File: config.mk
export PLATFORM = ihp-sg13g2
export DESIGN_NAME = arm_register_file
export DESIGN_NICKNAME = d
export VERILOG_FILES = /design/src/rtl/arm_register_file.sv
export SDC_FILE = /design/constraint.sdc
export NUM_CORES = 1
export LEC_CHECK = 0
export ABC_CLOCK_PERIOD_IN_PS = 1300
export BUFFER_PORTS_ARGS = -buffer_cell sg13g2_buf_2
export CAP_MARGIN = 20
export CORE_AREA = 17 17 390 282
export CTS_BUF_LIST = sg13g2_buf_16
export DETAILED_ROUTE_END_ITERATION = 10
export DIE_AREA = 0 0 407 299
export GPL_ROUTABILITY_DRIVEN = 0
export PLACE_DENSITY = 0.78
export REMOVE_ABC_BUFFERS = 1
export SYNTH_ARGS = -nofsm -noshare
export SYNTH_HDL_FRONTEND = slang
export SYNTH_SLANG_ARGS = --single-unit
File: constraint.sdc
create_clock -name clk -period 1.3 [get_ports clk]
set_input_delay 0.13 -clock clk [delete_from_list [all_inputs] [get_ports clk]]
set_output_delay 0.13 -clock clk [all_outputs]
set_load 0.05 [all_outputs]
File: src/rtl/arm_register_file.sv
// 16 x DATA_W ARM register file: two combinational write-first read ports,
// one write-back port, and R15 doubling as the program counter.
module arm_register_file #(
   parameter int                 DATA_W   = 32,
   parameter logic [DATA_W-1:0]  PC_STEP  = DATA_W'(4),
   parameter logic [DATA_W-1:0]  PC_RESET = '0
) (
   input  logic              clk,
   input  logic              rst_n,
   input  logic [3:0]        rd_addr_a,
   input  logic [3:0]        rd_addr_b,
   output logic [DATA_W-1:0] rd_data_a,
   output logic [DATA_W-1:0] rd_data_b,
   input  logic              wr_en,
   input  logic [3:0]        wr_addr,
   input  logic [DATA_W-1:0] wr_data,
   input  logic              pc_inc,
   input  logic              pc_ld,
   input  logic [DATA_W-1:0] pc_in,
   output logic [DATA_W-1:0] pc_out
);

   logic [15:0][DATA_W-1:0] r;
   logic                    wr_pc;

   assign wr_pc = wr_en && (wr_addr == 4'd15);

   always_ff @(posedge clk or negedge rst_n) begin
      if (!rst_n) begin
         for (int i = 0; i < 15; i++) r[i] <= '0;
         r[15] <= PC_RESET;
      end else begin
         for (int i = 0; i < 15; i++)
            if (wr_en && (wr_addr == 4'(i))) r[i] <= wr_data;
         // write-back beats branch load, which beats sequential increment
         if (wr_pc)       r[15] <= wr_data;
         else if (pc_ld)  r[15] <= pc_in;
         else if (pc_inc) r[15] <= r[15] + PC_STEP;
      end
   end

   // bypass only sees the write port; PC load/increment show after the edge
   assign rd_data_a = (wr_en && (wr_addr == rd_addr_a)) ? wr_data : r[rd_addr_a];
   assign rd_data_b = (wr_en && (wr_addr == rd_addr_b)) ? wr_data : r[rd_addr_b];
   assign pc_out    = r[15];

endmodule
==> Word level (Yosys, flattened, before mapping) <==
Index checks and enable logic that the tools add are counted.
{ "totals": {"reg_bits": 512, "input_bits": 81, "out_inout_bits": 96, "elab_cells": 65} }
{ "classes": {"add_sub_neg": 1, "order_cmp": 2, "n_eq_ne": 17, "muxes": 9, "n_reduce_logical": 20} }
{ "op_table": {"columns": ["cell", "count"], "rows": [
  ["binary-select mux 32 bit (select 4 bit)", 2],
  ["2-to-1 mux 32 bit", 7],
  ["adder 32 x 3 -> 32 bit (second input constant)", 1],
  ["== test 4 bit (second input constant)", 8],
  ["logical AND 1 bit", 18],
  ["== test 4 x 3 -> 1 bit (second input constant)", 4],
  ["< comparator 4 x 5 -> 1 bit (second input constant)", 2],
  ["== test 4 x 2 -> 1 bit (second input constant)", 2],
  ["== test 4 bit", 2],
  ["== test 4 x 1 -> 1 bit (second input constant)", 1],
  ["zero test 4 bit", 1],
  ["nonzero test 3 bit", 1]
]} }

==> Longest topological paths before layout <==
Gate-level depths: netlist of run 1.
{ "logic_depth": {"word_depth": 4, "mapped_depth": 9, "ltp_nobuf": 5} }

==> Least setup slack after synthesis of run 1 <==
OpenSTA, ideal clock, no wires.
{ "synth_timing": {"path_type": "in2out", "from": "input wr_addr[3]", "to": "output rd_data_b[20]", "t_arrival_ps": 1439, "required_time_ps": 1170, "setup_slack_ps": -269, "cell_stages": 9, "cell_sequence": "buf_4 xor2_1 nor3_1 and2_1 buf_8 nor2_1 buf_4 buf_4 a221oi_1"} }
{ "synth_between": {"elab_chain_cells": 3} }
{ "synth_rtl": {"columns": ["item", "line", "rtl"], "rows": [
  ["from (decl)", "15", "input logic [3:0] wr_addr,"],
  ["== test 4 bit", "44", "assign rd_data_b = (wr_en && (wr_addr == rd_addr_b)) ? wr_data : r[rd_addr_b];"],
  ["logical AND 1 bit", "44", null],
  ["2-to-1 mux 32 bit", "44", null],
  ["to (decl)", "13", "output logic [DATA_W-1:0] rd_data_b,"]
]} }
No other way between the ends.

==> Worst setup path after layout of run 1 <==
{ "layout_timing": {"from": "register r[427] (netlist name)", "to": "output rd_data_a[11]"} }
{ "layout_between": {"elab_chain_cells": 3} }
{ "layout_rtl": {"columns": ["item", "line", "rtl"], "rows": [
  ["from (decl)", "23", "logic [15:0][DATA_W-1:0] r;"],
  ["from (signal, indexed assignment)", "34", "if (wr_en && (wr_addr == 4'(i))) r[i] <= wr_data;"],
  ["binary-select mux 32 bit (select 4 bit)", "43", "assign rd_data_a = (wr_en && (wr_addr == rd_addr_a)) ? wr_data : r[rd_addr_a];"],
  ["2-to-1 mux 32 bit (implied by the code)", "43", null],
  ["2-to-1 mux 32 bit", "43", null],
  ["to (decl)", "12", "output logic [DATA_W-1:0] rd_data_a,"]
]} }
No other way between the ends. The select of a mux whose other input is x is not followed.

==> results of run 1 <==
-- metrics by stage --
step,utilization [%],setup slack (ns)
floorplan,-,-1.04
global placement,61.3,-0.418
detailed placement,61.4,-0.432
CTS,68.1,-0.214
global route,69.1,-0.294
finish,69.1,-0.210
-- report_power, final --
part,total [mW],internal (mW),switching [mW]
combinational,9.87,5.62,4.26
clock,14.0,9.06,4.97
sequential,28.0,26.0,2.04
-- kinds of logic after synthesis --
kind of cell | Yosys count | synth area share, %
AND/OR/NAND/NOR | 360 | 5.98
XOR/XNOR | 28 | 0.764
AO/OA/AOI/OAI | 260 | 5.24
flip-flops | 512 | 47.2
buffers and inverters | 354 | 5.74
multiplexers | 747 | 35.1
-- timing repair --
item,CTS,global route
resized for setup,331,116
endpoints found under the setup margin,71,87
endpoints found under the hold margin,1,0
setup buffers,95,55
hold buffers,1,0
pin swaps,85,75
-- state kept, by name, indices dropped and copies added (netlist names) --
| register | flops |
|---|---|
| r | 480 |
| pc_out | 32 |
-- how the worst max path moves through the flow --
stage | startpoint | end | slack, ns | depth (start not counted)
2_1_floorplan | wr_en | r[0] | -1.04 | 4
3_3_place_gp | rd_addr_a[2] | rd_data_a[25] | -0.42 | 11
3_5_place_dp | rd_addr_a[2] | rd_data_a[25] | -0.43 | 11
4_1_cts | pc_out[11] | rd_data_a[11] | -0.21 | 6
5_1_grt | r[427] | rd_data_a[11] | -0.29 | 5
6_report | r[427] | rd_data_a[11] | -0.21 | 5
-- worst reg2reg max path, stage by stage, from the launching register on --
cell and delay, ns:
dfrbpq_2 0.22, buf_8 0.09, nand4_1 0.10, buf_4 0.13, nor4_2 0.15, buf_2 0.13
buf_1 0.08, nand2_1 0.07, xor2_1 0.11, a221oi_1 0.17
-- Yosys cell counts, types with 5 or more instances --
library cell  number
a21oi_1           27
and2_1            17
a221oi_1          73
buf_4             35
buf_1            188
mux2_1           491
mux4_1           256
nand2b_1         125
buf_2            104
xor2_1            19
nor4_1             8
nand4_1           10
nor2_1            90
dfrbpq_1         512
and3_1             8
nor3_1            24
buf_8              5
inv_1             22
a21o_1             6
nand2_1           36
nand3_1           22
o21ai_1          150
xnor2_1            9
-- cell type report --
| cell class | instances | area share, % |
|---|---|---|
| sequential | 512 | 37.7 |
| multi-input combinational | 1395 | 37.6 |
| timing repair buffer | 940 | 19.0 |
| clock buffer | 81 | 5.47 |
| inverter | 22 | 0.178 |
-- metal layers --
layer	track usage, %	share of wire [%]
Metal2	34.4	48
Metal3	23.4	44
Metal4	1.15	7.1
Metal5	0.259	0.69
==> out/results.ini, run 1 <==
[global_route]
grt_usage_pct = 14.5
grt_pass1_vias = 23600
grt_pass1_wl_um = 202000
globalRoute.totalOverflow = 0
antenna_found_initial = 0
grt_start_max_net_pins = 17

[hold_path]
hp-class = in -> reg
hold_end = r[407]
min-delay-start = wr_data[23]
hold_path_depth = 2

[synth]
synth.ff_latch_count = 512
yosysTopAreaCell = dfrbpq_1
synth_area_um2 = 53200
syn_avg_cell_area_um2 = 23.5
synthTopCellsByArea = dfrbpq_1 (47%), mux4_1 (18%), mux2_1 (17%)
yosysSeqAreaShare_pct = 47.2
yosys_warnings = 1
ys_types = 33
yosysTopAreaCellShare_pct = 47.2
synthFlopType = dfrbpq_1
syn_inst = 2261

[clock_network]
clock-sinks = 512
cts_max_path_buffers = 3
cts_made_buffers = 81
clk_latency_ns = 0.33
path_clk_slew_ns = 0.03
cts_tree = done
htree_levels = 4
cts_root_buf = buf_16

[critical_path]
end_kind = output pin
worst_setup_path_start_kind = flop
cp_cell_sequence = mux4_1 -> nand2b_1 -> o21ai_1 -> a221oi_1 -> buf_4
setup.worst_path.class = reg -> out
crit_family = compound AO/OA/AOI/OAI gates
max_stage_delay_ns = 0.21
r2r_setup_slack_ns = -0.10
cp_data_arrival_time_ns = 1.38
reg2reg_depth = 9
slowest_stage = a221oi_1
crit_required_ns = 1.17
crit_buf_inv = 1
path_max_fanout = 3
rr_endpoint = pc_out[15]
r2r-start = pc_out[2]

[timing]
min_period_ns = 1.51
clock.fmax_mhz = 662
worst_slack_ns = -0.210
tightestPinTransition_ns = 0.272
slew_headroom_pct = 89.2
whs_ns = 0.0458
drv_fanout = 1
hold_viol = 0
finalCritPeriodShare_pct = 116
drv_slew = 0
fin_tns_setup_ns = -7.85
setup_violations = 81
rsz0062_at_grt = true
fin_skew_ns = 0.00939

[die]
std_cell_rows = 69
fp.dieW_um = 407
ioPinCount = 177
fp.dieArea_um2 = 122000
initial_utilization_pct = 54.7
die_y_um = 299
n_tap_cell = 0
core_um2 = 97200

[detailed_routing]
metal4_length_um = 10200
drt_wl_total_um = 144000
dr_wl_metal3_um = 63200
route.vias.total = 23600
wire_per_inst_um = 48.7
dr.pass1.iters = 7
dr.first_iter.drc_count = 1976
wl_metal2_um = 69200
drc_errors = 0
drtAntennaViolNets = 0
via_per_inst = 8.00

[finish]
fin_area_um2 = 67100
final-seq-area_um2 = 25300
n_antenna_cell = 0
multiInputGateArea_um2 = 25200
fillers = 3661
final_layout_size_suffix_gt1_share_pct = 27.6
area_growth_pct = 26.3
layout_commonest_cell = mux2_1
stdcell_count = 2950
layout_common_cells = mux2_1 (491), dfrbpq_1 (380), buf_1 (374)
layout.nets = 3033

[placement]
dpl_cell_area_um2 = 59600
port_buffers = 176
hpwlAfterDp_um = 104000
dp_cells = 2732

[outcome]
status = finished, violations left
violations = fanout limit, setup timing

[power]
finalPower_mw = 51.9
leakagePower_nw = 2620
power_density_nw_per_um2 = 773
vdd_drop_max_v = 0.00994

[run]
cap_viol_max_count = 0

(Power assumes the default switching activity.)
==> run 2, diff against run 1 <==
==> config.mk (replaced) <==
export PLATFORM = ihp-sg13g2
export DESIGN_NAME = arm_register_file
export DESIGN_NICKNAME = d
export VERILOG_FILES = /design/src/rtl/arm_register_file.sv
export SDC_FILE = /design/constraint.sdc
export NUM_CORES = 1
export LEC_CHECK = 0
export ABC_CLOCK_PERIOD_IN_PS = 1400
export BUFFER_PORTS_ARGS = -buffer_cell sg13g2_buf_2
export CAP_MARGIN = 20
export CORE_AREA = 22 22 376 274
export CTS_BUF_LIST = sg13g2_buf_16
export DETAILED_ROUTE_END_ITERATION = 10
export DIE_AREA = 0 0 398 296
export GPL_ROUTABILITY_DRIVEN = 0
export PLACE_DENSITY = 0.82
export REMOVE_ABC_BUFFERS = 1
export SYNTH_ARGS = -nofsm -noshare
export SYNTH_HDL_FRONTEND = slang
export SYNTH_SLANG_ARGS = --single-unit
==> constraint.sdc (replaced) <==
create_clock -name clk -period 1.4 [get_ports clk]
set_input_delay 0.14 -clock clk [delete_from_list [all_inputs] [get_ports clk]]
set_output_delay 0.14 -clock clk [all_outputs]
set_load 0.05 [all_outputs]
==> run 2 against run 1 <==
Against the previous run: the run still ends with fanout limit, setup timing unresolved; sequential power shrank 7.1%; largest cell class unchanged; critical path depth up 1; via count is 1.0% higher; power decreased by 7.4%; cell area decreased by 1.8%; critical path type unchanged; clock skew fell by 0.0036 ns; utilization grew 5.6 points; global-route usage is 0.66 points higher; flip-flop and latch count did not move; register-to-register slack improved by 0.03 ns; combinational power decreased by 8.1%; non-clock buffer count is 57 lower.
==> out/results.ini, run 2 (synthesis gave the netlist of run 1 again) <==
[finish]
n_antenna_cell = 0
layout.nets = 2976
area_growth_pct = 24.0
layout_common_cells = mux2_1 (491), dfrbpq_1 (394), buf_1 (354)
stdcell_count = 2893
fillers = 2991
top_register = r
largest_register_ffs = 480
final_layout_size_suffix_gt1_share_pct = 26.3
fin_area_um2 = 66000
layout_commonest_cell = mux2_1

[die]
std_cell_rows = 66
n_tap_cell = 0
fp.dieArea_um2 = 118000
core_um2 = 88300
initial_utilization_pct = 60.2
ioPinCount = 177
die_y_um = 296
fp.dieW_um = 398

[outcome]
violations = fanout limit, setup timing
status = finished, violations left

[timing]
tightestPinTransition_ns = 0.314
fin_skew_ns = 0.00575
finalCritPeriodShare_pct = 112
slew_headroom_pct = 87.5
whs_ns = 0.0589
worst_slack_ns = -0.172
drv_fanout = 1
setup_violations = 58
clock.fmax_mhz = 636
hold_viol = 0
min_period_ns = 1.57
drv_slew = 0
fin_tns_setup_ns = -2.87
rsz0062_at_grt = true

[power]
power_density_nw_per_um2 = 729
finalPower_mw = 48.1
p_switching_mw = 10.5
vdd_drop_max_v = 0.0161
p_int_mw = 37.6
switching_share_pct = 21.8
p_seq_share_pct = 54.1
leakagePower_nw = 2120
pwr-share-comb_pct = 18.9
pwr-share-clk_pct = 27.0

[global_route]
grt_usage_pct = 15.2
antenna_found_initial = 0
globalRoute.totalOverflow = 0
grt_pass1_wl_um = 204000
grt_start_max_net_pins = 17
grt_pass1_vias = 23400

[critical_path]
worst_setup_path_start_kind = flop
setup.worst_path.class = reg -> out
slowest_stage = a221oi_1
crit_path_start = pc_out[12]
r2r-start = pc_out[9]
max_stage_delay_ns = 0.25
r2r_setup_slack_ns = -0.07
cp_cell_sequence = buf_8 -> mux4_1 -> nand2b_1 -> o21ai_1 -> a221oi_1 -> buf_4
rr_endpoint = pc_out[22]
crit_path_end = rd_data_b[12]
cp_data_arrival_time_ns = 1.43
path_max_fanout = 3
crit_required_ns = 1.26
end_kind = output pin
reg2reg_depth = 8

[detailed_routing]
drt_wl_total_um = 146000
metal4_length_um = 12700
dr.first_iter.drc_count = 2039
wl_metal2_um = 69900
dr.pass1.iters = 5
via_per_inst = 8.24
wire_per_inst_um = 50.5
drtAntennaViolNets = 0
drc_errors = 0
route.vias.total = 23800
dr_wl_metal3_um = 63200

[hold_path]
hp-class = in -> reg

[placement]
hpwlAfterDp_um = 103000
dpl_cell_area_um2 = 59100
port_buffers = 176
dp_cells = 2695

[clock_network]
htree_levels = 4
clk_latency_ns = 0.32
cts_root_buf = buf_16
cts_tree = done
cts_max_path_buffers = 3
cts_made_buffers = 81
clock-sinks = 512
path_clk_slew_ns = 0.03

[run]
cap_viol_max_count = 0

run 2: cell count changes in the layout (fill, tap and decap cells not counted), moves of 6 or more:
cell | before | now
buf_1 | 374 | 354
buf_16 | 132 | 118
dfrbpq_1 | 380 | 394
dfrbpq_2 | 132 | 118
buf_4 | 115 | 106
buf_2 | 230 | 222
buf_8 | 169 | 163
run 2: final cells by class:
cell class / count / area, um2 / share of cell area, %
timing repair buffer: 883 / 11700 / 17.7
inverter: 22 / 120 / 0.182
clock buffer: 81 / 3670 / 5.57
sequential: 512 / 25300 / 38.4
multi-input combinational: 1395 / 25200 / 38.2
run 2: power by group through the flow:
stage	registers (mW)	clock network (mW)	logic, mW
3_3_place_gp	25.6	0	7.81
6_report	26.0	13.0	9.07
2_1_floorplan	25.3	0	5.10
4_1_cts	25.8	12.8	8.66
5_1_grt	26.2	13.4	9.46
3_5_place_dp	25.8	0	8.01
run 2: worst min path at each step:
stage                from    endpoint  depth (start not counted)
6_report        pc_in[27]  pc_out[27]                          3
5_1_grt        wr_data[3]       r[35]                          2
3_3_place_gp       r[454]      r[454]                          1
2_1_floorplan       rst_n   pc_out[0]                          0
4_1_cts        wr_data[8]      r[296]                          2
3_5_place_dp       r[154]      r[154]                          1
run 2: critical path: cells and delay by family (launching register included):
kind,cells,cell delay (ns)
buffers and inverters,2,0.29
DFF,1,0.19
muxes,1,0.21
AOI/OAI and AO/OA,2,0.31
and+or+nand+nor,1,0.10
run 2: routing by layer:
metal	global-route usage [%]	share of wire [%]
Metal2	36.5	48
Metal3	24.0	43
Metal4	1.53	8.7
Metal5	0.0859	0.12
run 2: per-stage QoR:
| stage | worst slack, ns | utilization (%) |
|---|---|---|
| floorplan | -0.953 | - |
| global placement | -0.346 | 66.9 |
| detailed placement | -0.367 | 67.0 |
| CTS | -0.180 | 73.7 |
| global route | -0.274 | 74.7 |
| finish | -0.172 | 74.7 |
run 2: what timing repair did:
action | CTS | global route
hold buffers | 1 | 0
setup buffers | 73 | 54
resized for setup | 319 | 104
endpoints found under the setup margin | 69 | 87
endpoints found under the hold margin | 1 | 0
pin swaps | 61 | 75
==> run 3, diff against run 2 <==
--- a/config.mk
+++ b/config.mk
@@ -5,15 +5,16 @@
 export SDC_FILE = /design/constraint.sdc
 export NUM_CORES = 1
 export LEC_CHECK = 0
+export ABC_AREA = 1
 export ABC_CLOCK_PERIOD_IN_PS = 1400
 export BUFFER_PORTS_ARGS = -buffer_cell sg13g2_buf_2
 export CAP_MARGIN = 20
-export CORE_AREA = 22 22 376 274
+export CORE_AREA = 22 22 381 277
 export CTS_BUF_LIST = sg13g2_buf_16
 export DETAILED_ROUTE_END_ITERATION = 10
-export DIE_AREA = 0 0 398 296
+export DIE_AREA = 0 0 403 299
 export GPL_ROUTABILITY_DRIVEN = 0
-export PLACE_DENSITY = 0.82
+export PLACE_DENSITY = 0.83
 export REMOVE_ABC_BUFFERS = 1
 export SYNTH_ARGS = -nofsm -noshare
 export SYNTH_HDL_FRONTEND = slang
==> run 3 against run 2 <==
Against the previous run: the flow still finishes with violations (fanout limit, setup timing); worst setup slack worse by 1.4 ns; cell area is 8.9% higher; critical endpoint is now pc_out[29]; via count is 60% higher; flip-flop and latch count stayed put; non-clock buffer count is 394 higher; combinational power is 0.9% lower; register-to-register slack worse by 1.5 ns; worst hold slack worse by 0.019 ns; maximum frequency is 47% lower.
==> out/results.ini, run 3 <==
[die]
fp.dieArea_um2 = 120000
ioPinCount = 177
n_tap_cell = 0
die_y_um = 299
initial_utilization_pct = 61.2
core_um2 = 90800
fp.dieW_um = 403
std_cell_rows = 67

[critical_path]
path_max_fanout = 4
end_kind = flop
crit_required_ns = 1.59
setup.worst_path.class = reg -> reg
cp_data_arrival_time_ns = 3.13
worst_setup_path_start_kind = flop

[run]
cap_viol_max_count = 0

[clock_network]
cts_tree = done
cts_made_buffers = 81
path_clk_slew_ns = 0.03
cts_root_buf = buf_16
cts_max_path_buffers = 3
clock-sinks = 512
clk_latency_ns = 0.32
htree_levels = 4

[synth]
synth_area_um2 = 55500
syn_avg_cell_area_um2 = 13.3
synth_comb_area_leader = compound AO/OA/AOI/OAI gates
yosys_warnings = 1
synthTopCellsByArea = dfrbpq_1 (45%), o21ai_1 (17%), a21oi_1 (10%)
synthMuxAreaShare_pct = 0
yosysTopAreaCell = dfrbpq_1
synthXorXnorAreaFrac_pct = 0.0523
synthTopCellsByCount = o21ai_1 (1046), nand2_1 (726), a21oi_1 (619)
yosysMostFrequentCell = o21ai_1
yosysSeqAreaShare_pct = 45.2
synthFlopType = dfrbpq_1
synth-simple-area-share_pct = 15.8
synth.ff_latch_count = 512
ys_types = 29
syn_inst = 4173
yosysTopAreaCellShare_pct = 45.2
synth-compound-area-share_pct = 29.1

[finish]
area_growth_pct = 29.3
n_antenna_cell = 0
layout_commonest_cell = o21ai_1
final_util_pct = 79.1
fillers = 3281
final_layout_size_suffix_gt1_share_pct = 21.3
largest_register_ffs = 480
layout_common_cells = o21ai_1 (1046), nand2_1 (696), buf_1 (599)
top_register = r
fin_area_um2 = 71800
layout.nets = 5164

[detailed_routing]
dr.pass1.iters = 7
via_per_inst = 7.49
drt_wl_total_um = 184000
route.vias.total = 38000
drc_errors = 0
drtAntennaViolNets = 0
dr.first_iter.drc_count = 4414
wire_per_inst_um = 36.3

[timing]
rsz0062_at_grt = true
tightestPinTransition_ns = 0.325
clock.fmax_mhz = 340
drv_fanout = 1
slew_headroom_pct = 87.0
worst_slack_ns = -1.54
drv_slew = 0
whs_ns = 0.0396
finalCritPeriodShare_pct = 210
setup_violations = 82
hold_viol = 0
min_period_ns = 2.94
fin_skew_ns = 0.00713

[global_route]
grt_pass1_wl_um = 260000
grt_pass1_vias = 34200
grt_start_max_net_pins = 17
antenna_found_initial = 0
globalRoute.totalOverflow = 0
grt_usage_pct = 18.4

[placement]
hpwlAfterDp_um = 122000
dpl_cell_area_um2 = 64200
port_buffers = 176

[hold_path]
hp-class = in -> reg

[power]
power_density_nw_per_um2 = 661
leakagePower_nw = 1910
vdd_drop_max_v = 0.0284

[outcome]
violations = fanout limit, setup timing
status = finished, violations left

run 3: worst paths after layout:
path	from	to	slack (ns)	depth (start not counted)
worst max-delay path	pc_out[3]	pc_out[29]	-1.54	21
worst min-delay path	wr_data[30]	r[318]	0.04	3
worst max register to register	pc_out[3]	pc_out[29]	-1.54	21
worst min register to register	r[371]	r[371]	0.29	2
max in group asynchronous	rst_n	r[87]	0.60	6
min in group asynchronous	rst_n	r[368]	0.25	2
run 3: final cells by class:
class	instances	area (um2)	share of cell area [%]
multi-input combinational	2873	25600	35.6
sequential	512	25300	35.2
timing repair buffer	1277	15100	21.1
clock buffer	81	3670	5.12
inverter	338	2120	2.95
run 3: what timing repair did:
| action | in CTS | in global routing |
|---|---|---|
| setup buffers | 94 | 59 |
| resized for setup | 391 | 223 |
| endpoints found under the setup margin | 86 | 91 |
| hold buffers | 25 | 1 |
| endpoints found under the hold margin | 27 | 1 |
| pin swaps | 185 | 205 |
run 3: report_power, final:
| part | switching, mW | total, mW | internal, mW |
|---|---|---|---|
| registers | 1.59 | 25.3 | 23.7 |
| logic | 5.59 | 8.99 | 3.40 |
| clock network | 4.74 | 13.2 | 8.41 |
| total | 11.9 | 47.5 | 35.5 |
run 3: kinds of logic (layout without fill, tap and decap cells):
group,count (synthesis),after routing
XOR/XNOR,2,2
buffers and inverters,788,1696
AO/OA/AOI/OAI,1750,1750
flip-flops,512,512
AND/OR/NAND/NOR,1121,1121
run 3: critical path, cell delays in order, from the launching register on:
cell and delay (ns):
dfrbpq_2 0.20, nand2_2 0.07, nor3_2 0.11, buf_1 0.10
nand4_1 0.18, nor3_2 0.12, nand4_1 0.28, buf_4 0.17
nor3_2 0.11, nand4_1 0.20, nor3_2 0.15, nand3_1 0.14
nor3_2 0.13, nand3_1 0.14, buf_4 0.12, nor3_2 0.15
inv_1 0.08, nand2_2 0.05, nand3_1 0.13, nand2_1 0.08
nand2_1 0.06, o21ai_1 0.04
run 3: metal layers:
metal / vias to the layer above / track usage, % / wire length, um
Metal3: 4109 / 28.6 / 77100
Metal1: 16300 / - / -
Metal2: 17400 / 42.6 / 75900
Metal5: - / 0.190 / 2050
Metal4: 236 / 4.13 / 29400
run 3: stage by stage:
step	power, mW	std cells	setup TNS (ns)	setup slack, ns
4_1_cts	46.1	5059	-18.56	-1.21
3_5_place_dp	32.5	4867	-28.63	-1.13
3_3_place_gp	32.0	4860	-22.62	-1.05
2_1_floorplan	29.0	3723	-393.05	-3.57
6_report	47.5	5081	-26.91	-1.54
5_1_grt	48.6	5081	-34.21	-1.70
